**src/rtl/rs232_pkg.sv**
```systemverilog
// rs232_pkg: state encoding and line constants shared by the RS232 transmit/receive path
package rs232_pkg;
  typedef enum logic [2:0] {
    IDLE   = 3'd0,
    START  = 3'd1,
    DATA   = 3'd2,
    PARITY = 3'd3,
    STOP   = 3'd4
  } rs232_state_e;
  localparam int BIT_CNT_W = 16;
  localparam logic LINE_IDLE = 1'b1;
endpackage

```
**src/rtl/rs232_send_if.sv**
```systemverilog
// rs232_send_if: byte-stream valid/ready handshake from a producer into the transmitter
interface rs232_send_if;
  logic [7:0] I_Data;
  logic       I_Valid;
  logic       O_Ready;
  modport master(output I_Data, output I_Valid, input O_Ready);
  modport slave(input I_Data, input I_Valid, output O_Ready);
endinterface

```
**src/rtl/rs232_baud_tick.sv**
```systemverilog
// rs232_baud_tick: enable-gated bit-period counter, pulses on the last cycle of each bit
module rs232_baud_tick import rs232_pkg::*; #(
  parameter int P_BPS_CNT = 10
) (
  input  logic I_Clk,
  input  logic I_Rst_N,
  input  logic I_En,
  output logic O_Tick
);
  logic [BIT_CNT_W-1:0] cnt;
  assign O_Tick = I_En && cnt == BIT_CNT_W'(P_BPS_CNT - 1);
  always_ff @(posedge I_Clk or negedge I_Rst_N)
    if (!I_Rst_N) cnt <= '0;
    else cnt <= (!I_En || O_Tick) ? '0 : cnt + 1'b1;
endmodule

```
**src/rtl/rs232_send.sv**
```systemverilog
// rs232_send: 8N1/8N2 UART transmitter with a one-entry holding register.
// Define RS232_TX_PARITY_EN to insert a parity bit (even, or odd with P_PARITY_ODD=1).
module rs232_send import rs232_pkg::*; #(
  parameter int P_CLK_FREQ   = 50_000_000,
  parameter int P_RS232_BPS  = 115200,
  parameter int P_STOP_BITS  = 1,
  parameter bit P_PARITY_ODD = 1'b0
) (
  input  logic I_Clk,
  input  logic I_Rst_N,
  rs232_send_if.slave bus,
  output logic O_Txd,
  output logic O_Busy,
  output logic O_Done
);
  localparam int P_BPS_CNT = P_CLK_FREQ / P_RS232_BPS;
  if (P_STOP_BITS != 1 && P_STOP_BITS != 2) begin : g_bad_stop
    $error("rs232_send: P_STOP_BITS must be 1 or 2");
  end
  if (P_BPS_CNT < 2 || P_BPS_CNT > 65535) begin : g_bad_bps
    $error("rs232_send: bit period out of range");
  end
  rs232_state_e state, state_n;
  logic [7:0] hold, shift;
  logic [2:0] bit_idx;
  logic hold_full, accept, load, tick, last_stop, txd_n, done_n;
`ifdef RS232_TX_PARITY_EN
  localparam rs232_state_e AFTER_DATA = PARITY;
  logic parity;
  always_ff @(posedge I_Clk or negedge I_Rst_N)
    if (!I_Rst_N) parity <= 1'b0;
    else if (load) parity <= ^hold ^ P_PARITY_ODD;
`else
  localparam rs232_state_e AFTER_DATA = STOP;
  logic unused_par;
  assign unused_par = P_PARITY_ODD;
`endif
  rs232_baud_tick #(.P_BPS_CNT(P_BPS_CNT)) u_tick (
    .I_Clk  (I_Clk),
    .I_Rst_N(I_Rst_N),
    .I_En   (state != IDLE),
    .O_Tick (tick)
  );
  assign bus.O_Ready = !hold_full;
  assign accept = bus.I_Valid && !hold_full;
  assign O_Busy = state != IDLE || hold_full;
  assign last_stop = tick && bit_idx == 3'(P_STOP_BITS - 1);
  always_comb begin
    state_n = state;
    txd_n = LINE_IDLE;
    done_n = 1'b0;
    case (state)
      IDLE: state_n = hold_full ? START : IDLE;
      START: begin
        txd_n = 1'b0;
        state_n = tick ? DATA : START;
      end
      DATA: begin
        txd_n = shift[0];
        state_n = (tick && bit_idx == 3'd7) ? AFTER_DATA : DATA;
      end
`ifdef RS232_TX_PARITY_EN
      PARITY: begin
        txd_n = parity;
        state_n = tick ? STOP : PARITY;
      end
`endif
      STOP: begin
        done_n = last_stop;
        state_n = last_stop ? (hold_full ? START : IDLE) : STOP;
      end
      default: state_n = IDLE;
    endcase
    // entering START from IDLE or straight out of STOP both pull the held byte in
    load = state_n == START && state != START;
  end
  always_ff @(posedge I_Clk or negedge I_Rst_N)
    if (!I_Rst_N) begin
      state <= IDLE;
      hold <= '0;
      hold_full <= 1'b0;
      shift <= '0;
      bit_idx <= '0;
      O_Txd <= LINE_IDLE;
      O_Done <= 1'b0;
    end else begin
      state <= state_n;
      hold_full <= load ? 1'b0 : accept ? 1'b1 : hold_full;
      if (accept) hold <= bus.I_Data;
      shift <= load ? hold : (state == DATA && tick) ? shift >> 1 : shift;
      bit_idx <= state_n != state ? '0 : tick ? bit_idx + 1'b1 : bit_idx;
      O_Txd <= txd_n;
      O_Done <= done_n;
    end
endmodule

```
**src/flat_wrapper.sv**
```systemverilog
// flat-port wrapper written by rule: the top's interface ports become plain ports
module rs232_send_flat import rs232_pkg::*;
#(
  parameter int P_CLK_FREQ   = 50_000_000,
  parameter int P_RS232_BPS  = 115200,
  parameter int P_STOP_BITS  = 1,
  parameter bit P_PARITY_ODD = 1'b0
)
  (I_Clk, I_Rst_N, O_Txd, O_Busy, O_Done, bus_I_Data, bus_I_Valid, bus_O_Ready);
  rs232_send_if bus_i ();
  input  logic I_Clk;
  input  logic I_Rst_N;
  output logic O_Txd;
  output logic O_Busy;
  output logic O_Done;
  input wire logic [$bits(bus_i.I_Data)-1:0] bus_I_Data;
  input wire logic [$bits(bus_i.I_Valid)-1:0] bus_I_Valid;
  output wire logic [$bits(bus_i.O_Ready)-1:0] bus_O_Ready;
  assign bus_i.I_Data = bus_I_Data;
  assign bus_i.I_Valid = bus_I_Valid;
  assign bus_O_Ready = bus_i.O_Ready;
  rs232_send #(.P_CLK_FREQ(P_CLK_FREQ), .P_RS232_BPS(P_RS232_BPS), .P_STOP_BITS(P_STOP_BITS), .P_PARITY_ODD(P_PARITY_ODD)) u_core (.I_Clk(I_Clk), .I_Rst_N(I_Rst_N), .bus(bus_i), .O_Txd(O_Txd), .O_Busy(O_Busy), .O_Done(O_Done));
endmodule
```
**config.mk**
```make
export PLATFORM = asap7
export DESIGN_NAME = rs232_send_flat
export DESIGN_NICKNAME = d
export VERILOG_FILES = /design/src/rtl/rs232_pkg.sv /design/src/rtl/rs232_send_if.sv /design/src/rtl/rs232_baud_tick.sv /design/src/rtl/rs232_send.sv /design/src/flat_wrapper.sv
export SDC_FILE = /design/constraint.sdc
export NUM_CORES = 1
export LEC_CHECK = 0
export ABC_AREA = 1
export BUFFER_PORTS_ARGS = -buffer_cell BUFx3_ASAP7_75t_R
export CORE_MARGIN = 0.75
export CORE_UTILIZATION = 35
export CORNER = TC
export CTS_CLUSTER_DIAMETER = 5
export CTS_CLUSTER_SIZE = 12
export DETAILED_ROUTE_END_ITERATION = 7
export PLACE_DENSITY = 0.57
export SLEW_MARGIN = 15
export SYNTH_ARGS = -nofsm -noshare
export SYNTH_HDL_FRONTEND = slang
export SYNTH_SLANG_ARGS = --single-unit
```
**constraint.sdc**
```tcl
# times in ps, capacitances in fF
create_clock -name I_Clk -period 810 [get_ports I_Clk]
set_input_delay 121.5 -clock I_Clk [delete_from_list [all_inputs] [get_ports I_Clk]]
set_output_delay 121.5 -clock I_Clk [all_outputs]
set_load 2 [all_outputs]
```
==> results of run 1 <==
placed cells by master, fill, tap and decap left out, drive strengths merged:
| master | instances |
|---|---|
| XOR2 | 2 |
| DFFASRHQN | 41 |
| NAND3 | 5 |
| XNOR2 | 1 |
| OR2 | 1 |
| INV | 38 |
| AND3 | 16 |
| AOI21 | 5 |
| AO21 | 15 |
| NOR3 | 7 |
| AND4 | 2 |
| BUF | 21 |
| NAND2 | 50 |
| OR3 | 5 |
| TIEHI | 41 |
| NOR2 | 37 |
| OAI21 | 19 |
| AND2 | 10 |
| OA21 | 4 |
| AO31 | 1 |
per-stage QoR:
stage	setup WS [ps]	total power [mW]	instance area, um^2	util
2_1_floorplan	497.7	0.1782	38.24	-
3_3_place_gp	472.8	0.1899	41.12	0.4054
3_5_place_dp	469.7	0.1898	41.12	0.4054
4_1_cts	442.7	0.2212	41.80	0.4122
5_1_grt	433.5	0.2301	41.80	0.4122
6_report	445.8	0.2187	41.80	0.4122
metal layers:
| metal | routed length, um | part of all wire |
|---|---|---|
| M7 | 0 | 0 |
| M6 | 0 | 0 |
| M5 | 10 | 0.018 |
| M4 | 31 | 0.056 |
| M3 | 255 | 0.46 |
| M2 | 260 | 0.47 |
cells in the mapped netlist (2+ instances only):
master | number | area, um^2
NAND2x1 | 46 | 4.024
DFFASRHQNx1 | 41 | 15.54
INVx1 | 34 | 1.487
NOR2x1 | 31 | 2.712
OAI21x1 | 19 | 2.216
AND3x1 | 16 | 1.400
AO21x1 | 15 | 1.312
AND2x2 | 9 | 0.7873
NOR2x2 | 6 | 0.8748
NOR3x1 | 6 | 0.9623
AOI21x1 | 5 | 0.5832
OR3x1 | 5 | 0.4374
NAND2x2 | 4 | 0.5832
NAND3x1 | 4 | 0.6415
OA21x2 | 4 | 0.4082
BUFx2 | 3 | 0.2187
BUFx6f | 2 | 0.2916
INVx2 | 2 | 0.1166
XOR2x2 | 2 | 0.3208
sequential cells by signal, indices dropped and copies added (netlist names):
register,flops
u_core.O_Done,1
u_core.O_Txd,1
u_core.bit_idx,3
u_core.hold,8
u_core.hold_full,1
u_core.shift,8
u_core.state,3
u_core.u_tick.cnt,16
worst paths after layout:
check	slack (ps)	startpoint	endpoint
worst max-delay path	446	u_core.state[1]	O_Busy
worst min-delay path	54	u_core.shift[7]	u_core.shift[7]
worst max register to register	467	u_core.state[0]	u_core.shift[2]
worst min register to register	54	u_core.shift[7]	u_core.shift[7]
max in group asynchronous	669	I_Rst_N	u_core.O_Txd
min in group asynchronous	78	I_Rst_N	u_core.hold[4]
kinds of logic (layout without fill, tap and decap cells):
group	after synthesis	in the layout	synth area share
simple gates	133	133	0.3688
compound gates	44	44	0.1302
buf+inv	42	59	0.06073
flops	41	41	0.4259
xor+xnor	3	3	0.01318
other cells	1	41	0.001199
where the power goes:
part / switching, mW / internal, mW
combinational: 0.0603 / 0.0394
sequential: 0.0166 / 0.0705
clock: 0.0197 / 0.0121
cell type report:
cell class	count	area (um^2)	area share
repair buffers	14	1.225	0.02930
inverters	37	1.706	0.04081
well taps	74	2.158	0.05162
clock buffers	7	0.6124	0.01465
flip-flops and latches	41	15.54	0.3718
clock inverters	1	0.07290	0.001744
tie cells	41	1.793	0.04290
multi-input cells	180	18.69	0.4472
==> flow_metrics.py, run 1 <==
metrics = {
    "placed_design": {
        "hpwl_um": 407.3,
        "port_buffers": 14,
        "routabilityCongestion": 0.5574,
        "dp_cells": 387,
    },
    "grt": {
        "gr-usage-m2": 0.1407,
        "grtUsagem3": 0.09736,
        "grt_max_degree": 42,
        "top_usage_layer": "M2",
        "grt_pass1_wl_um": 961,
        "grt_overflow_total": 0,
        "grtUsageTotal": 0.05412,
        "m4_usage": 0.01235,
        "grt_pass1_vias": 2052,
    },
    "clocking": {
        "clockBufferDepth": 2,
        "clock_latency_ps": 55,
        "hold_buffers": 0,
        "cts_sinks": 41,
        "numCtsBuffers": 5,
        "cts.clk_slew.worst_paths_ps": 37,
        "cts-root-buf": "BUFx2",
        "post_cts_resized": 0,
        "cts_setup_buffers": 0,
        "ctsHtreeMaxLevel": 2,
        "tritoncts": "built",
    },
    "route": {
        "drt_iter0_drc": 22,
        "drc": 0,
        "routedWlPerCell_um": 1.410,
        "drt-total-wl_um": 557,
        "viasPerCell": 5.549,
        "dr.pass1.iters": 2,
        "vias": 2192,
        "antenna_left": 0,
    },
    "final_layout": {
        "fill_cells": 536,
        "nets": 331,
        "areaGrowthSynthToFinish_pct": 14.54,
        "final_layout_size_suffix_gt1_frac": 0.1776,
        "final_cells": 395,
        "diodes": 0,
    },
    "outcome": {
        "status": "finished, final reports clean",
    },
    "sta": {
        "rsz0062_at_grt": "no",
        "setup_tns_ps": 0,
        "setup_viol": 0,
        "hold_viol": 0,
        "fin_crit_ps": 364.2,
        "worst_pin_slew_ps": 139.9,
        "fmax_mhz": 2746,
        "slew_headroom": 0.5628,
        "maxSlewViolCount": 0,
        "whs_ps": 53.70,
        "finalCritPeriodShare": 0.4496,
        "finalClockSkew_ps": 6.166,
    },
    "setup_path": {
        "ff2ff_path_depth": 8,
        "critPathKind": "register to primary output",
        "cp_data_arrival_time_ps": 243,
        "crit_buf_inv": 1,
        "slowest_delay_ps": 86,
        "critical_path.top_delay_family": "flip-flops",
        "cp-start-kind": "register",
        "cp.depth": 4,
        "cp_slowest_cell": "DFFASRHQNx1",
        "crit_chain": "NAND2x2 > NOR2x2 > NAND2x1 > BUFx3",
        "critPathCaptureType": "primary output",
        "critical_path_required_ps": 689,
        "cp_max_fo": 5,
    },
    "logic_synthesis": {
        "syn_area_per_cell_um2": 0.1382,
        "ys_async_sr_fraction": 1.000,
        "ys_seq_elements": 41,
        "syn_inst": 264,
        "ys_seq_area_frac": 0.4259,
        "synth_area_um2": 36.49,
        "yosys_warnings": 1,
        "synthDistinctLibCells": 29,
        "synth_ff_type": "DFFASRHQNx1",
    },
    "power_and_ir_drop": {
        "p_leak_nw": 26.75,
        "powerDensity_nw_per_um2": 5231,
        "vdd_ir_drop_max_mv": 1.279,
    },
    "min_path": {
        "min_path_cells": 1,
        "hold_path_class": "register to register",
    },
    "floorplanning": {
        "die_y_um": 11.71,
        "die_x_um": 11.71,
        "io_pins": 15,
        "start_util": 0.3598,
        "fp-row-count": 37,
        "dieArea_um2": 137.1,
        "core-area_um2": 101.4,
    },
    "run": {
        "max_cap_viol_count": 0,
    },
}
Power figures use the tool's default switching activity.
==> run 2, diff against run 1 <==
ABC_AREA = 0   (was 1)
PLACE_DENSITY = 0.59   (was 0.57)
clock period = 320 ps   (was 810 ps; I/O delays follow)
==> run 2 against run 1 <==
Sequential power grew to 2.5 times the previous value. Synthesized cell count shrank 27%. Non-clock buffer count grew 22. Via count shrank 3.1%. Routed wire length shrank 4.8%. Combinational power grew 79%. Largest cell class is now flip-flops and latches.
==> flow_metrics.py, run 2 <==
metrics = {
    "logic_synthesis": {
        "synth_ff_type": "DFFASRHQNx1",
        "ys_seq_elements": 41,
        "synth_compound_area_frac": 0.1377,
        "ys_top_cells_by_count": "DFFASRHQNx1, NAND2x1, AND3x1",
        "synth_xor_area_frac": 0.03642,
        "yosys_warnings": 1,
        "synthTopCellsByArea": "DFFASRHQNx1, NAND2x1, AND3x1, AND4x1, OAI21x1",
        "synth_comb_area_leader": "simple AND/OR/NAND/NOR gates",
        "syn_area_per_cell_um2": 0.1589,
        "synthAdderAreaFrac": 0,
        "syn_inst": 194,
        "synthSimpleGateAreaFrac": 0.2890,
        "ys_async_sr_fraction": 1.000,
        "yosys.area.top_type": "DFFASRHQNx1",
        "synthDistinctLibCells": 26,
        "synth_top_area_frac": 0.5043,
        "synth.most_common_cell": "DFFASRHQNx1",
        "synth_area_um2": 30.82,
        "ys_seq_area_frac": 0.5043,
    },
    "power_and_ir_drop": {
        "p_leak_nw": 26.21,
        "powerDensity_nw_per_um2": 12550,
        "power.total_mw": 0.4744,
        "vdd_ir_drop_max_mv": 2.685,
    },
    "clocking": {
        "ctsHtreeMaxLevel": 2,
        "clockBufferDepth": 2,
        "tritoncts": "built",
        "cts_setup_buffers": 0,
        "post_cts_resized": 0,
        "cts_sinks": 41,
        "clock_latency_ps": 56,
        "cts-root-buf": "BUFx2",
        "cts.clk_slew.worst_paths_ps": 40,
        "numCtsBuffers": 5,
    },
    "sta": {
        "finalCritPeriodShare": 0.9707,
        "fmax_mhz": 3219,
        "slew_headroom": 0.5498,
        "setup_viol": 0,
        "worst_pin_slew_ps": 144.1,
        "rsz0062_at_grt": "no",
        "fin_crit_ps": 310.6,
        "maxSlewViolCount": 0,
        "setup_slack_ps": 9.387,
        "hold_viol": 0,
        "finalClockSkew_ps": 5.401,
    },
    "route": {
        "routedWlPerCell_um": 1.559,
        "drc": 0,
        "drt_iter0_drc": 80,
        "dr.pass1.iters": 3,
        "drt-total-wl_um": 530,
        "viasPerCell": 6.244,
        "antenna_left": 0,
        "vias": 2123,
    },
    "floorplanning": {
        "io_pins": 15,
        "core-area_um2": 85.76,
        "dieArea_um2": 118.5,
        "die_x_um": 10.88,
        "start_util": 0.3594,
        "fp-row-count": 34,
        "die_y_um": 10.88,
    },
    "setup_path": {
        "critPathCaptureType": "register",
        "critPathKind": "register to register",
        "critical_path_required_ps": 364,
        "slowest_delay_ps": 83,
        "r2r_start": "u_core.u_tick.cnt[2]",
        "cp_max_fo": 6,
        "crit_path_start": "u_core.u_tick.cnt[2]",
        "crit_top_cell": "OR5x1",
        "cp_slowest_cell": "DFFASRHQNx1",
        "crit_chain": "OR5x1 > OR5x1 > OR5x1 > XOR2x2 > AND2x4",
        "cp_data_arrival_time_ps": 355,
        "cp-start-kind": "register",
    },
    "placed_design": {
        "hpwl_um": 381,
        "preCtsSetupSlack_ps": 13.84,
        "port_buffers": 14,
        "routabilityCongestion": 0.5612,
    },
    "final_layout": {
        "final_cell_mix": "DFFASRHQNx1, TIEHIx1, BUFx3, NAND2x1, AND3x1",
        "largest_register": "u_core.u_tick.cnt",
        "areaGrowthSynthToFinish_pct": 22.66,
        "final_layout_size_suffix_gt1_frac": 0.2831,
        "diodes": 0,
        "fill_cells": 444,
        "nets": 282,
        "largest_reg_flops": 16,
        "reg_top3": "u_core.u_tick.cnt: 16 flops, u_core.hold: 8 flops, u_core.shift: 8 flops",
    },
    "grt": {
        "grt_pass1_vias": 1864,
        "grtUsageTotal": 0.05742,
        "grt_max_degree": 42,
        "grt_pass1_wl_um": 892,
        "grt_overflow_total": 0,
    },
    "run": {
        "max_cap_viol_count": 0,
    },
    "min_path": {
        "hold_path_class": "primary input to async pin",
    },
    "outcome": {
        "status": "finished, final reports clean",
    },
}
## run 2: cell count changes after synthesis, moves of 7 or more
cell and change:
INVx1 -22, AO221x1 +7, AND5x1 +7, OAI21x1 -10, AND4x1 +10, NAND2x1 -23
AO21x1 -15, NOR2x1 -25
## run 2: cell families after synthesis
kind of cell	Yosys count
xor+xnor	7
simple gates	94
other cells	1
buf+inv	18
flops	41
compound gates	33
## run 2: layer usage
layer / wire length, um / share of wire / vias up / GRT usage
M1: - / - / 814 / -
M2: 234 / 0.44 / 1223 / 0.1404
M3: 255 / 0.48 / 76 / 0.1080
M4: 27 / 0.051 / 10 / 0.01439
M5: 12 / 0.023 / 0 / 0.01880
M6: 0 / 0 / 0 / 0
M7: 0 / 0 / - / 0
## run 2: area by class of cell
| type | instances | area [um^2] | area share |
|---|---|---|---|
| tap | 68 | 1.983 | 0.05245 |
| tie | 41 | 1.793 | 0.04744 |
| timing repair buffer | 36 | 3.062 | 0.08099 |
| multi-input combinational | 134 | 14.27 | 0.3776 |
| sequential | 41 | 15.54 | 0.4111 |
| inverter | 12 | 0.5249 | 0.01388 |
| clock buffer | 5 | 0.3645 | 0.009641 |
| clock inverter | 3 | 0.2624 | 0.006942 |
## run 2: path summary, 6_finish.rpt
kind                                              end  depth (start not counted)  slack (ps)
worst max-delay path            u_core.u_tick.cnt[15]                          5           9
worst min-delay path            u_core.u_tick.cnt[12]                          1           2
worst max register to register  u_core.u_tick.cnt[15]                          5           9
worst min register to register        u_core.shift[4]                          1          51
max in group asynchronous                u_core.O_Txd                          1         254
min in group I_Clk                     u_core.hold[5]                          2           4
## run 2: through the flow
step / setup TNS [ps] / hold WS, ps / cell area, um^2 / cells / util
6_report: 0 / 1.599 / 37.81 / 340 / 0.4408
2_1_floorplan: -2.490 / 21.33 / 32.57 / 234 / -
3_3_place_gp: 0 / 57.80 / 36.74 / 326 / 0.4284
3_5_place_dp: 0 / 57.73 / 36.74 / 326 / 0.4284
4_1_cts: 0 / 1.715 / 37.37 / 334 / 0.4357
5_1_grt: 0 / 0.4175 / 37.81 / 340 / 0.4408
## run 2: timing repair
item | in CTS | in global routing
hold buffers | 0 | 6
endpoints found under the setup margin | 0 | 0
hold endpoints to repair | 0 | 6
## run 2: power breakdown
group	internal [mW]	total, mW	switching (mW)
Clock	0.0206	0.0748	0.0542
Sequential	0.186	0.222	0.0362
Combinational	0.0943	0.178	0.0833
Total	0.301	0.474	0.174
## run 2: worst max-delay path, delay by kind of cell, from the launching register on
kind | cells | cell delay, ps
AND/OR/NAND/NOR | 4 | 180
XOR/XNOR | 1 | 35
flip-flops | 1 | 83
